`config.mk`:
```
export PLATFORM = asap7
export DESIGN_NAME = regfile_wb_arbiter
export DESIGN_NICKNAME = d
export VERILOG_FILES = /design/src/rtl/regfile_pkg.sv /design/src/rtl/wb_skid_fifo.sv /design/src/rtl/regfile_wb_arbiter.sv
export SDC_FILE = /design/constraint.sdc
export NUM_CORES = 1
export LEC_CHECK = 0
export ABC_AREA = 1
export BUFFER_PORTS_ARGS = -buffer_cell BUFx2_ASAP7_75t_R
export CORE_MARGIN = 1
export CORE_UTILIZATION = 55
export CORNER = BC
export DETAILED_ROUTE_END_ITERATION = 6
export PLACE_DENSITY = 0.79
export SLEW_MARGIN = 20
export SYNTH_ARGS = -nofsm -noshare
export SYNTH_HDL_FRONTEND = slang
export SYNTH_SLANG_ARGS = --single-unit
```
`constraint.sdc`:
```
# times in ps, capacitances in fF
create_clock -name clk -period 310 [get_ports clk]
set_input_delay 15.5 -clock clk [delete_from_list [all_inputs] [get_ports clk]]
set_output_delay 15.5 -clock clk [all_outputs]
set_load 2 [all_outputs]
```
`src/rtl/regfile_pkg.sv`:
```
// Shared types and widths for the register-file writeback path.
package regfile_pkg;
  localparam int REG_ADDR_W   = 6;
  localparam int VEC_BANK_BIT = 5;
  localparam int SCL_W        = 32;
  localparam int VEC_W        = 128;
  localparam int NREGS        = 25;

  typedef struct packed {
    logic [REG_ADDR_W-1:0] addr;
    logic [VEC_W-1:0]      data;
  } wb_req_t;
endpackage

```
`src/rtl/wb_skid_fifo.sv`:
```
// Small circular FIFO of writeback requests; exposes per-entry valid and
// destination index so the owner can build a pending-write scoreboard.
module wb_skid_fifo
  import regfile_pkg::*;
#(
  parameter int DEPTH = 2
) (
  input  logic                       clk,
  input  logic                       rst,
  input  logic                       push_i,
  input  wb_req_t                    push_req_i,
  input  logic                       pop_i,
  output wb_req_t                    head_o,
  output logic [$clog2(DEPTH):0]     count_o,
  output logic [DEPTH-1:0]           ent_vld_o,
  output logic [DEPTH-1:0][4:0]      ent_idx_o
);
  localparam int PW = $clog2(DEPTH);

  wb_req_t         mem_q [DEPTH];
  logic [PW-1:0]   wr_q, wr_d, rd_q, rd_d;
  logic [PW:0]     count_q, count_d;

  always_comb begin
    wr_d    = wr_q;
    rd_d    = rd_q;
    count_d = count_q;
    if (push_i) begin
      wr_d    = wr_q + PW'(1);
      count_d = count_d + (PW+1)'(1);
    end
    if (pop_i) begin
      rd_d    = rd_q + PW'(1);
      count_d = count_d - (PW+1)'(1);
    end
  end

  always_ff @(posedge clk or posedge rst) begin
    if (rst) begin
      wr_q    <= '0;
      rd_q    <= '0;
      count_q <= '0;
    end else begin
      wr_q    <= wr_d;
      rd_q    <= rd_d;
      count_q <= count_d;
    end
  end

  always_ff @(posedge clk) begin
    if (push_i) mem_q[wr_q] <= push_req_i;
  end

  // Entry j is live when its distance from the read pointer is below count.
  always_comb begin
    for (int j = 0; j < DEPTH; j++) begin
      ent_vld_o[j] = {1'b0, PW'(j) - rd_q} < count_q;
      ent_idx_o[j] = mem_q[j].addr[4:0];
    end
  end

  assign head_o  = mem_q[rd_q];
  assign count_o = count_q;
endmodule

```
`src/rtl/regfile_wb_arbiter.sv`:
```
// Merges scalar and queued vector results onto the single register-file
// write port, with bounded vector starvation and a vector-pending scoreboard.
module regfile_wb_arbiter
  import regfile_pkg::*;
#(
  parameter int VFIFO_DEPTH  = 2,
  parameter int STARVE_LIMIT = 4,
  parameter int NREGS        = regfile_pkg::NREGS
) (
  input  logic                  clk,
  input  logic                  rst,
  input  logic                  s_valid,
  output logic                  s_ready,
  input  logic [4:0]            s_addr,
  input  logic [SCL_W-1:0]      s_data,
  input  logic                  v_valid,
  output logic                  v_ready,
  input  logic [4:0]            v_addr,
  input  logic [VEC_W-1:0]      v_data,
  output logic                  we,
  output logic [REG_ADDR_W-1:0] waddr,
  output logic [VEC_W-1:0]      wdata,
  output logic [NREGS-1:0]      v_pending,
  output logic                  err_addr
);
  localparam int CW = $clog2(VFIFO_DEPTH) + 1;
  localparam int SW = $clog2(STARVE_LIMIT + 1);

  function automatic logic idx_oob(input logic [4:0] idx);
    return int'(idx) >= NREGS;
  endfunction

  function automatic logic idx_writable(input logic [4:0] idx);
    return (idx != 5'd0) && !idx_oob(idx);
  endfunction

  wb_req_t                     head;
  logic [CW-1:0]               count;
  logic [VFIFO_DEPTH-1:0]      ent_vld;
  logic [VFIFO_DEPTH-1:0][4:0] ent_idx;

  logic                  we_q, we_d, err_q, err_d;
  logic [REG_ADDR_W-1:0] waddr_q, waddr_d;
  logic [VEC_W-1:0]      wdata_q, wdata_d;
  logic [SW-1:0]         starve_q, starve_d;

  logic fifo_ne, starve, s_issue, v_issue, v_push;

  assign fifo_ne = count != '0;
  assign starve  = (starve_q == SW'(STARVE_LIMIT)) && fifo_ne;
  assign s_ready = !rst && !starve;
  assign v_ready = !rst && (count < CW'(VFIFO_DEPTH));
  assign s_issue = s_valid && s_ready;
  assign v_issue = !rst && fifo_ne && (starve || !s_valid);
  assign v_push  = v_valid && v_ready;

  wb_skid_fifo #(.DEPTH(VFIFO_DEPTH)) u_vfifo (
    .clk        (clk),
    .rst        (rst),
    .push_i     (v_push),
    .push_req_i ({1'b1, v_addr, v_data}),
    .pop_i      (v_issue),
    .head_o     (head),
    .count_o    (count),
    .ent_vld_o  (ent_vld),
    .ent_idx_o  (ent_idx)
  );

  always_comb begin
    we_d     = 1'b0;
    waddr_d  = waddr_q;
    wdata_d  = wdata_q;
    err_d    = err_q;
    starve_d = starve_q;
    if (s_issue) begin
      we_d    = idx_writable(s_addr);
      waddr_d = {1'b0, s_addr};
      wdata_d = {{(VEC_W-SCL_W){1'b0}}, s_data};
      err_d   = err_d | idx_oob(s_addr);
    end else if (v_issue) begin
      we_d    = idx_writable(head.addr[4:0]);
      waddr_d = head.addr;
      wdata_d = head.data;
    end
    if (v_push) err_d = err_d | idx_oob(v_addr);
    // The counter only measures how long a queued vector has been waiting.
    if (v_issue || !fifo_ne)
      starve_d = '0;
    else if (s_issue && starve_q != SW'(STARVE_LIMIT))
      starve_d = starve_q + SW'(1);
  end

  always_ff @(posedge clk or posedge rst) begin
    if (rst) begin
      we_q     <= 1'b0;
      waddr_q  <= '0;
      wdata_q  <= '0;
      err_q    <= 1'b0;
      starve_q <= '0;
    end else begin
      we_q     <= we_d;
      waddr_q  <= waddr_d;
      wdata_q  <= wdata_d;
      err_q    <= err_d;
      starve_q <= starve_d;
    end
  end

  always_comb begin
    v_pending = '0;
    for (int i = 0; i < NREGS; i++) begin
      for (int j = 0; j < VFIFO_DEPTH; j++)
        if (ent_vld[j] && ent_idx[j] == 5'(i)) v_pending[i] = 1'b1;
      if (we_q && waddr_q[VEC_BANK_BIT] && waddr_q[4:0] == 5'(i)) v_pending[i] = 1'b1;
    end
  end

  assign we       = we_q;
  assign waddr    = waddr_q;
  assign wdata    = wdata_q;
  assign err_addr = err_q;
endmodule
```
Word level (Yosys, flattened, before mapping). Memory sizes are Yosys's and may differ from the RTL's. Cells that the tools add are included. Widths: inputs -> output; s select.

Bitwise gates (word level): 2. Magnitude comparators: 6. Muxes and demuxes: 89. Add/subtract/negate cells: 7. Equal/unequal tests: 74. Reduce and logical (&&, ||, !) cells: 102.

Operators with widths (number): $mux 128 (2); $eq 5x5->1 const B (27); $eq 5x4->1 const B (24); $logic_and 1x1->1 (86); $mux 1 (81); $eq 5x3->1 const B (12); $eq 5x2->1 const B (6); $eq 5x1->1 const B (3); $ge 5x5->1 const B (3); $logic_not 5->1 (3); $mux 6 (2); $reduce_bool 5->1 (2); $logic_not 1->1 (6); $mux 3 (2); $reduce_bool 2->1 (3); $lt 1x2->1 (2); $mux 2 (2); $add 3x1->3 const B (1); $eq 3x3->1 const B (1); $ne 3x3->1 const B (1); $add 1x1->1 const B (2); $add 2x1->2 const B (1); $logic_or 1x1->1 (2); $lt 2x2->1 const B (1); 3 further kinds (5).

Bits in writable memories: 266. Input port bits: 174. Word-level logic and storage cells: 289. Output and inout bits: 163. Bits in registers: 143. Memories kept: 1.

Memory list: u_vfifo.mem_q (words 2, width 133, rd ports 3, clocked after memory_dff 0, write ports 1, RTL line wb_skid_fifo.sv:20) `wb_req_t mem_q [DEPTH];`.

Longest topological paths before layout. Gate-level depths: netlist of run 1.

Word-level depth: 8. Depth in mapped cells: 9. Depth with buffers taken out: 6.

By module. Synthesis of run 1 repeated with hierarchy kept, for this count alone.

Cell total of the unflattened synthesis: 2088. Area, all modules: 288.713 sq um.

Modules (own cells, without submodules): wb_skid_fifo (cells an instance 1337, area an instance 175.572 sq um, sequential area each 79.665 sq um, times used 1); regfile_wb_arbiter (cells an instance 751, area an instance 113.141 sq um, sequential area each 52.692 sq um, times used 1).

Worst setup path before layout of run 1. Ideal clock, no wire load.

Path kind: in2out. From: input rst. To: output s_ready. Slack: 24.3 ps. Required time: 294.5 ps. Cell stages on the path: 4. Arrival time: 270.2 ps. Path buffers: 2. Path through: INVx2 > BUFx2 > BUFx2 > OA21x2.

Longest elaborated chain between the ends: 2.

Ends and longest elaborated chain: start, declared (RTL line regfile_wb_arbiter.sv:11) `input logic rst,`; $logic_not 1->1 (no line); $logic_and 1x1->1 (RTL line regfile_wb_arbiter.sv:51) `assign s_ready = !rst && !starve;`; end, declared (RTL line regfile_wb_arbiter.sv:13) `output logic s_ready,`.

No other way between the ends.

Worst setup path in the final report of run 1.
From: register u_vfifo.rd_q. To: output v_pending[0].

Longest elaborated chain between the ends: 6. Elaborated cells on any way between the ends: 9. Classes of those cells: add/sub (2); order compare (2); mux (3); reduce/logical (2).

Ends and longest elaborated chain: start, declared (RTL line wb_skid_fifo.sv:21) `logic [PW-1:0] wr_q, wr_d, rd_q, rd_d;`; start signal, assigned (RTL line wb_skid_fifo.sv:45) `rd_q <= rd_d;`; $sub 1x1->1 (RTL line wb_skid_fifo.sv:57) `ent_vld_o[j] = {1'b0, PW'(j) - rd_q} < count_q;`; $lt 1x2->1 (RTL line wb_skid_fifo.sv:57); $logic_and 1x1->1 (RTL line regfile_wb_arbiter.sv:113) `if (ent_vld[j] && ent_idx[j] == 5'(i)) v_pending[i] = 1'b1;`; $mux 1 (RTL line regfile_wb_arbiter.sv:113); $mux 1 (*) (RTL line regfile_wb_arbiter.sv:113); $mux 1 (*) (RTL line regfile_wb_arbiter.sv:114) `if (we_q && waddr_q[VEC_BANK_BIT] && waddr_q[4:0] == 5'(i)) v_pending[i] = 1'b1;`; end, declared (RTL line regfile_wb_arbiter.sv:23) `output logic [NREGS-1:0] v_pending,`.

Every way passes the cells marked *; elsewhere a longest branch is shown, timed or not.

==> flow_summary.ini, run 1 <==
[status]
status = finished with violations
violations = max-slew violations

[routing]
wl_m4_microns = 926
routedLengthm2_microns = 2269
via_per_inst = 7.092
dr.max_layer_used = M6
ant_nets = 0
routed_wl_microns = 7421
wire_per_inst_microns = 2.208
remaining_drc_errors = 0
vias = 23840
wl_m3_microns = 3920
drt_iter0_drc = 452
drtPass1Iterations = 4

[cells_and_area]
final_util_pct = 73.42
final_area_sq_um = 369.6
antennaDiodeCount = 0
syn_to_final_growth_pct = 32.41
drive_above_1_share_pct = 45.79
fin_cells = 3361
final_nets = 3355

[timing]
fmax_mhz = 3386
clock_skew_ps = 7.497
slew_headroom_pct = -15.31
rsz0062_at_grt = false
tightest_slew_ps = 369.0
slew_violations = 48
timing.final.crit_share_pct = 95.28
tns_ps = 0
fin_crit_ps = 295.4
hold_viol = 0
setup_viol = 0

[placement]
hpwlAfterDp_microns = 4180
portBuffers = 336
placed_area_sq_um = 308.3
dp_cells = 2598
routabilityCongestion = 0.5608

[worst_setup_path]
r2r_slack_ps = 40
crit_arrival_ps = 280
slowest_stage = DFFASRHQNx1
crit_fanout = 22
max_stage_delay_ps = 46
rr_worst_depth = 9
cp_cell_sequence = BUFx3 > INVx1 > AO21x1 > AND2x2 > INVx2 > OA21x2 > NAND2x1 > BUFx2
r2r_start = u_vfifo.count_o[1]
cp-end-kind = primary output
criticalPathCategory = reg -> out
cp-start-kind = flip-flop
worstPathRequired_ps = 295
critPathLaunch = u_vfifo.rd_q

[synthesis]
syn_inst = 2059
synth.distinct_cells = 31
yosys_warnings = 1
synth_common_cells = 266 x DFFHQNx1, 266 x NAND2x1, 254 x INVx1
synth-main-ff-cell = DFFHQNx1
avgSynthCellArea_sq_um = 0.1356
syn_area_sq_um = 279.2
synth-seq-cells = 409
synth_seq_area_share_pct = 47.20
synth.area.top_cells = DFFHQNx1 28%, DFFASRHQNx1 19%, NAND2x1 8.3%
async_reset_ff_share_pct = 34.96
netlist.area_leader.share_pct = 27.79
synth_top_area_cell = DFFHQNx1

[clock_network]
htree_levels = 1
cts_tree = built
cts_buffers = 21
path_clk_slew_ps = 16
root_buffer = BUFx8
clock-sinks = 409
clk_latency_ps = 71
post-cts-setup-buffers = 0
cts_max_path_buffers = 3

[floorplan]
dieArea_sq_um = 601.7
die_h_microns = 24.53
start_util_pct = 55.45
io_pins = 337
placementRows = 83
die_x_microns = 24.53
core_area_sq_um = 503.4

[global_routing]
grt_pass1_vias = 21110
grt_pass1_wl_microns = 10800
grt_overflow = 0
grt_usage_pct = 13.45
grt_max_degree = 99

[worst_hold_path]
min_path_cells = 6
hp-class = in -> reg
hold_path.startpoint = v_data[60]

[pwr]
p_per_area_mw_per_mm2 = 30700
power_leakage_nw = 205.4
ir_drop_uv = 15080
total_power_mw = 11.35

[run]
maxCapViolCount = 0
==> through the flow <==
step	setup WS [ps]	hold slack, ps
after global placement	81.48	31.03
after global routing	4.600	0.4986
after detailed placement	77.58	31.16
after floorplan	24.34	16.99
final	14.63	3.488
after CTS	8.278	-38.95
==> sequential cells by signal, indices dropped and copies added (netlist names) <==
name / count
u_vfifo.count_o: 2
u_vfifo.rd_q: 1
err_addr: 1
u_vfifo.wr_q: 1
wdata: 128
u_vfifo.mem_q: 266
waddr: 6
starve_q: 3
we: 1
==> cells in the final DEF (no fill, tap or decap), types with 5 or more instances in the layout <==
| master | n |
|---|---|
| BUFx3 | 24 |
| OA21x2 | 174 |
| DFFHQNx1 | 266 |
| TIEHIx1 | 143 |
| NOR2x1 | 156 |
| BUFx2 | 1065 |
| AND2x2 | 47 |
| AND3x1 | 131 |
| NAND2x1 | 263 |
| OR4x1 | 5 |
| AO22x1 | 9 |
| OAI21x1 | 40 |
| BUFx6f | 17 |
| AO21x1 | 205 |
| NAND3x1 | 28 |
| DFFASRHQNx1 | 143 |
| AOI21x1 | 45 |
| BUFx16f | 18 |
| AOI22x1 | 38 |
| AO22x2 | 87 |
| INVx1 | 256 |
==> worst max-delay path: cells and delay by family, from the launching register on <==
family                 cells  cell delay, ps
buffers and inverters      4              77
AOI/OAI and AO/OA          2              43
DFF                        1              46
and+or+nand+nor            2              37
==> logic make-up (layout without fill, tap and decap cells) <==
| family | Yosys count | in the layout | share of synthesized area (%) |
|---|---|---|---|
| XOR/XNOR | 4 | 4 | 0.2298 |
| buffers and inverters | 403 | 1397 | 8.231 |
| other | 1 | 143 | 0.01567 |
| AND/OR/NAND/NOR | 642 | 642 | 20.95 |
| AO/OA/AOI/OAI | 600 | 600 | 23.37 |
| flip-flops | 409 | 409 | 47.20 |
==> worst paths after layout <==
check | end
setup / recovery | v_pending[0]
hold / removal | u_vfifo.mem_q[0][60]
setup reg to reg | wdata[23]
hold reg to reg | u_vfifo.mem_q[0][115]
max in group asynchronous | wdata[66]
min in group asynchronous | u_vfifo.rd_q
==> repair_timing <==
| item | in CTS | in global routing |
|---|---|---|
| hold buffers | 529 | 197 |
| setup endpoints to repair | 0 | 5 |
| endpoints found under the hold margin | 328 | 210 |
| resized for setup | 0 | 1 |
==> power by group <==
group / switching (mW) / internal [mW]
Combinational: 2.82 / 2.79
Clock: 0.691 / 0.729
Sequential: 0.619 / 3.70
Total: 4.13 / 7.22
==> area by class of cell <==
cell class | instances | area, sq um
flip-flops and latches | 409 | 131.8
clock inverters | 7 | 0.4811
repair buffers | 1104 | 82.44
inverters | 256 | 11.27
tie cells | 143 | 6.255
clock buffers | 30 | 7.946
well taps | 166 | 4.841
fillers | 1930 | 133.8
multi-input cells | 1246 | 124.6
==> metal layers <==
metal	up-vias	track usage [%]
M1	8795	-
M2	12600	29.69
M3	2109	29.61
M4	329	3.147
M5	4	2.792
M6	0	0
M7	-	0
No activity file was read; power rests on OpenSTA's default activity.
==> inputs of run 2 (changes only) <==
--- a/config.mk
+++ b/config.mk
@@ -10,6 +10,7 @@
 export CORE_MARGIN = 1
 export CORE_UTILIZATION = 55
 export CORNER = BC
+export CTS_BUF_LIST = BUFx8_ASAP7_75t_R BUFx16f_ASAP7_75t_R
 export DETAILED_ROUTE_END_ITERATION = 6
 export PLACE_DENSITY = 0.79
 export SLEW_MARGIN = 20
==> constraint.sdc (replaced) <==
# times in ps, capacitances in fF
create_clock -name clk -period 310 [get_ports clk]
set_input_delay 93 -clock clk [delete_from_list [all_inputs] [get_ports clk]]
set_output_delay 93 -clock clk [all_outputs]
set_load 2 [all_outputs]
==> run 2 against run 1 <==
Effect of this change:
- the run ends with negative setup slack unresolved
- via count shrank 17%
- final cell count is 20% lower
- global-route usage fell by 1.5 points
- clock-buffer cell count down 2
- critical path depth shrank 2
- sequential cell count unchanged
- routed wire length shrank 17%
- non-clock buffer count is 686 lower
- combinational power shrank 9.1%
- utilization shrank 9.2 points
- hold slack better by 29 ps
- critical endpoint is now v_pending[12]
==> flow_summary.ini, run 2 (same netlist as run 1, synthesis figures left out) <==
[pwr]
power_leakage_nw = 178.5
power.share.switching_pct = 36.20
clock_power_share_pct = 13.4
pwr-share-comb_pct = 47.1
p_int_mw = 6.905
p_per_area_mw_per_mm2 = 33450
power_frac_seq_pct = 39.5
ir_drop_uv = 13500
p_switching_mw = 3.918

[timing]
fin_crit_ps = 320.9
fmax_mhz = 3117
slew_headroom_pct = 36.54
setup_viol = 22
tightest_slew_ps = 203.1
timing.final.ws_setup_ps = -10.86
rsz0062_at_grt = true
slew_violations = 0
worst_hold_slack_ps = 32.04
clock_skew_ps = 8.114
hold_viol = 0
timing.final.crit_share_pct = 103.5

[worst_setup_path]
cp-start-kind = flip-flop
r2r_start = u_vfifo.rd_q
crit_arrival_ps = 228
crit_fanout = 8
r2r_slack_ps = 30
r2r_end = we
criticalPathCategory = reg -> out
worstPathRequired_ps = 217
critPathLaunch = u_vfifo.rd_q
rr_worst_depth = 9
cp-end-kind = primary output

[clock_network]
path_clk_slew_ps = 17
clk_latency_ps = 72
root_buffer = BUFx8
clock-sinks = 409
hold_buffers = 0
cts_tree = built
cts_max_path_buffers = 3
cts_buffers = 22
htree_levels = 1

[cells_and_area]
layout_commonest_cell = BUFx2
layout_common_cells = 314 x BUFx2, 260 x DFFHQNx1, 257 x NAND2x1
final_nets = 2672
antennaDiodeCount = 0
drive_above_1_share_pct = 32.26
top_register = u_vfifo.mem_q
largest_register_ffs = 266
syn_to_final_growth_pct = 15.90
final_util_pct = 64.27

[routing]
routed_wl_microns = 6129
ant_nets = 0
routedLengthm2_microns = 2189
vias = 19750
wl_m3_microns = 2961
drtPass1Iterations = 4
drt_iter0_drc = 425
wire_per_inst_microns = 2.287
wl_m4_microns = 732
via_per_inst = 7.370
remaining_drc_errors = 0

[global_routing]
grt_pass1_wl_microns = 9565
grt_overflow = 0
grt_pass1_vias = 18430
grt_max_degree = 102
grt_usage_pct = 11.94

[worst_hold_path]
min_to = wdata[6]
hp-class = in -> reg
hold_path.startpoint = s_data[6]
min_path_cells = 3

[placement]
post-place-ws_ps = 21.68
hpwlAfterDp_microns = 4207
routabilityCongestion = 0.5699
portBuffers = 336

[floorplan]
placementRows = 83
core_area_sq_um = 503.4
io_pins = 337
dieArea_sq_um = 601.7
die_h_microns = 24.53
start_util_pct = 55.45
die_x_microns = 24.53

[status]
violations = negative setup slack
status = finished with violations

[run]
maxCapViolCount = 0
## run 2: cell types whose count changed in the layout (fill, tap and decap cells not counted), moves of 6 or more
| cell | before | now |
|---|---|---|
| DFFHQNx2 | 0 | 6 |
| BUFx2 | 1065 | 314 |
| NAND2x2 | 3 | 9 |
| INVx1 | 256 | 245 |
| DFFHQNx1 | 266 | 260 |
| NAND2x1 | 263 | 257 |
| BUFx6f | 17 | 26 |
| BUFx3 | 24 | 77 |
| AND2x4 | 1 | 7 |
| INVx2 | 2 | 14 |
## run 2: area by class of cell
type                    instances  area (sq um)
clock buffers                  28         7.961
clock inverters                12         1.283
fillers                      2472         179.9
inverters                     256         11.52
multi-input cells            1248         126.0
flip-flops and latches        409         131.9
well taps                     166         4.841
tie cells                     143         6.255
repair buffers                418         33.85
## run 2: timing repair
action                     CTS  global route
setup endpoints to repair   25            25
cloned                       2             0
pin swaps                   17             6
hold endpoints to repair     0             0
gates resized for setup     64             3
setup buffers               29             3
## run 2: layer usage
layer / global-route usage [%] / share of wire (%) / vias up
M7: 0 / 0 / -
M6: 0 / 0 / 0
M5: 2.885 / 4.0 / 0
M4: 3.128 / 12 / 228
M3: 24.27 / 48 / 1383
M2: 28.13 / 36 / 10710
M1: - / - / 7433
## run 2: worst max-delay path, stage by stage (launching register included)
cell and delay (ps):
DFFASRHQNx1 44, BUFx3 17, AO21x2 24, AND2x6 26, NAND3x1 16, NAND2x1 9
BUFx2 16
## run 2: how the worst max path moves through the flow
stage / end / slack, ps / depth (start not counted)
floorplan: s_ready / 8 / 4
global placement: u_vfifo.mem_q[1][65] / 25 / 7
detailed placement: u_vfifo.mem_q[1][65] / 22 / 7
CTS: v_pending[6] / -10 / 7
global route: v_pending[6] / -19 / 6
finish: v_pending[12] / -11 / 6
## run 2: per-stage QoR
step	instances	instance area [sq um]	setup TNS, ps	power [mW]
2_1_floorplan	2201	285.5	0	8.318
6_report	2680	323.5	-137.2	10.82
3_3_place_gp	2606	309.1	0	9.114
5_1_grt	2680	323.5	-336.3	11.15
4_1_cts	2677	323.2	-145.0	10.81
3_5_place_dp	2606	309.1	0	9.187
## run 2: power by group through the flow
| stage | clock [mW] | sequential, mW | combinational, mW |
|---|---|---|---|
| 4_1_cts | 1.45 | 4.28 | 5.07 |
| 5_1_grt | 1.51 | 4.33 | 5.32 |
| 2_1_floorplan | 0 | 4.27 | 4.05 |
| 3_5_place_dp | 0 | 4.36 | 4.83 |
| 6_report | 1.45 | 4.28 | 5.10 |
| 3_3_place_gp | 0 | 4.34 | 4.77 |
==> inputs of run 3 (changes only) <==
--- a/config.mk
+++ b/config.mk
@@ -6,7 +6,7 @@
 export NUM_CORES = 1
 export LEC_CHECK = 0
 export ABC_AREA = 1
-export BUFFER_PORTS_ARGS = -buffer_cell BUFx2_ASAP7_75t_R
+export BUFFER_PORTS_ARGS = -buffer_cell BUFx3_ASAP7_75t_R
 export CORE_MARGIN = 1
 export CORE_UTILIZATION = 55
 export CORNER = BC
==> run 3 against run 2 <==
Effect of this change:
- the run still ends with negative setup slack unresolved
- die area stayed put
- setup slack improved by 2.9 ps
- global-route usage increased by 0.062 points
- non-clock buffer count rose by 1
- combinational power is 4.3% higher
- routed wire length grew 0.39%
- final area increased by 1.6%
- largest cell class unchanged
==> flow_summary.ini, run 3 (same netlist as run 1, synthesis figures left out) <==
[global_routing]
grt_pass1_vias = 18520
grt_overflow = 0
grt_usage_pct = 12.00
grt_max_degree = 124
grt_pass1_wl_microns = 9619

[routing]
wl_m3_microns = 2978
drtPass1Iterations = 4
dr.max_layer_used = M5
drt_iter0_drc = 365
routedLengthm2_microns = 2222
vias = 19580
via_per_inst = 7.301
wire_per_inst_microns = 2.295
routed_wl_microns = 6153
wl_m4_microns = 701
ant_nets = 0
remaining_drc_errors = 0

[cells_and_area]
final_nets = 2673
layout_common_cells = 388 x BUFx3, 259 x DFFHQNx1, 257 x NAND2x1
layout_commonest_cell = BUFx3
top_register = u_vfifo.mem_q
largest_register_ffs = 266
syn_to_final_growth_pct = 17.81
antennaDiodeCount = 0
final_util_pct = 65.33
drive_above_1_share_pct = 32.76

[run]
maxCapViolCount = 0

[clock_network]
htree_levels = 1
cts_max_path_buffers = 3
path_clk_slew_ps = 14
clk_latency_ps = 74
root_buffer = BUFx8
clock-sinks = 409
cts_buffers = 22
cts_tree = built

[timing]
hold_viol = 0
rsz0062_at_grt = true
tightest_slew_ps = 253.1
slew_headroom_pct = 20.89
timing.final.ws_setup_ps = -7.942
fin_crit_ps = 317.9
timing.final.crit_share_pct = 102.6
setup_viol = 24
fmax_mhz = 3145
clock_skew_ps = 6.515
slew_violations = 0

[worst_setup_path]
cp_num_buf_inv = 2
cp-end-kind = primary output
cp_cell_sequence = BUFx3 > AO21x2 > AND2x6 > NAND2x1 > NAND3x1 > BUFx3
critPathMostFrequentCell = BUFx3
slowest_stage = DFFASRHQNx1
worstPathRequired_ps = 217
cp.depth = 6
criticalPathCategory = reg -> out
critPathTopFamily = simple AND/OR/NAND/NOR gates
max_stage_delay_ps = 44
r2r_slack_ps = 36
crit_fanout = 8
crit_arrival_ps = 225
rr_worst_depth = 8
cp-start-kind = flip-flop

[pwr]
total_power_mw = 11.05
p_switching_mw = 3.972
ir_drop_uv = 13950
p_int_mw = 7.081
power_leakage_nw = 187.2
pwr-share-comb_pct = 48.2
power_frac_seq_pct = 38.6
clock_power_share_pct = 13.2
p_per_area_mw_per_mm2 = 33610
power.share.switching_pct = 35.94

[worst_hold_path]
hp-class = in -> async

[placement]
routabilityCongestion = 0.5766
portBuffers = 336
hpwlAfterDp_microns = 4190

[floorplan]
die_h_microns = 24.53
placementRows = 83
core_area_sq_um = 503.4
io_pins = 337
die_x_microns = 24.53
start_util_pct = 55.45
dieArea_sq_um = 601.7

[status]
status = finished with violations
violations = negative setup slack
==> run 3: cell types whose count changed in the layout (fill, tap and decap cells not counted), sizes merged <==
cell     change
BUF          +1
INV          +1
CKINVDC      -1
==> run 3: power groups by stage <==
stage / logic [mW] / registers [mW] / clock network, mW
6_report: 5.32 / 4.27 / 1.46
5_1_grt: 5.55 / 4.32 / 1.52
4_1_cts: 5.24 / 4.28 / 1.47
3_5_place_dp: 5.01 / 4.35 / 0
3_3_place_gp: 4.96 / 4.34 / 0
2_1_floorplan: 4.05 / 4.27 / 0
==> run 3: layer usage <==
layer,vias up,GRT usage [%]
M1,7435,-
M2,10590,27.87
M3,1307,24.27
M4,244,3.452
M5,0,3.177
M6,0,0
M7,-,0
==> run 3: layout make-up <==
class,instances,area [sq um]
Clock buffer,28,7.815
Clock inverter,12,1.268
Fill cell,2501,174.5
Inverter,256,11.56
Multi-Input combinational cell,1248,126.5
Sequential cell,409,131.9
Tap cell,166,4.841
Tie cell,143,6.255
Timing Repair Buffer,419,38.75
==> run 3: timing repair <==
item,4_1_cts,5_1_grt
setup endpoints to repair,25,25
setup buffers,27,11
cloned,1,1
pin swaps,12,15
endpoints found under the hold margin,0,0
hold buffers,0,0
resized for setup,47,16
==> run 3: metrics by stage <==
stage | setup TNS [ps] | cell area, sq um | hold WS, ps | setup slack [ps] | std cells
floorplan | 0 | 285.5 | 43.45 | 8.017 | 2201
global placement | 0 | 313.1 | 44.31 | 32.90 | 2599
detailed placement | 0 | 313.1 | 44.19 | 30.71 | 2599
CTS | -111.1 | 326.5 | 23.38 | -7.305 | 2667
global route | -270.8 | 328.9 | 25.05 | -14.66 | 2681
finish | -115.0 | 328.9 | 26.69 | -7.942 | 2681
==> run 3: path summary, 6_finish.rpt <==
kind,start,end
worst max-delay path,u_vfifo.rd_q,v_pending[2]
worst min-delay path,rst,u_vfifo.rd_q
worst max register to register,u_vfifo.rd_q,wdata[34]
worst min register to register,u_vfifo.mem_q[0][101],u_vfifo.mem_q[0][101]
max in group asynchronous,rst,wdata[114]
min in group clk,s_data[16],wdata[16]
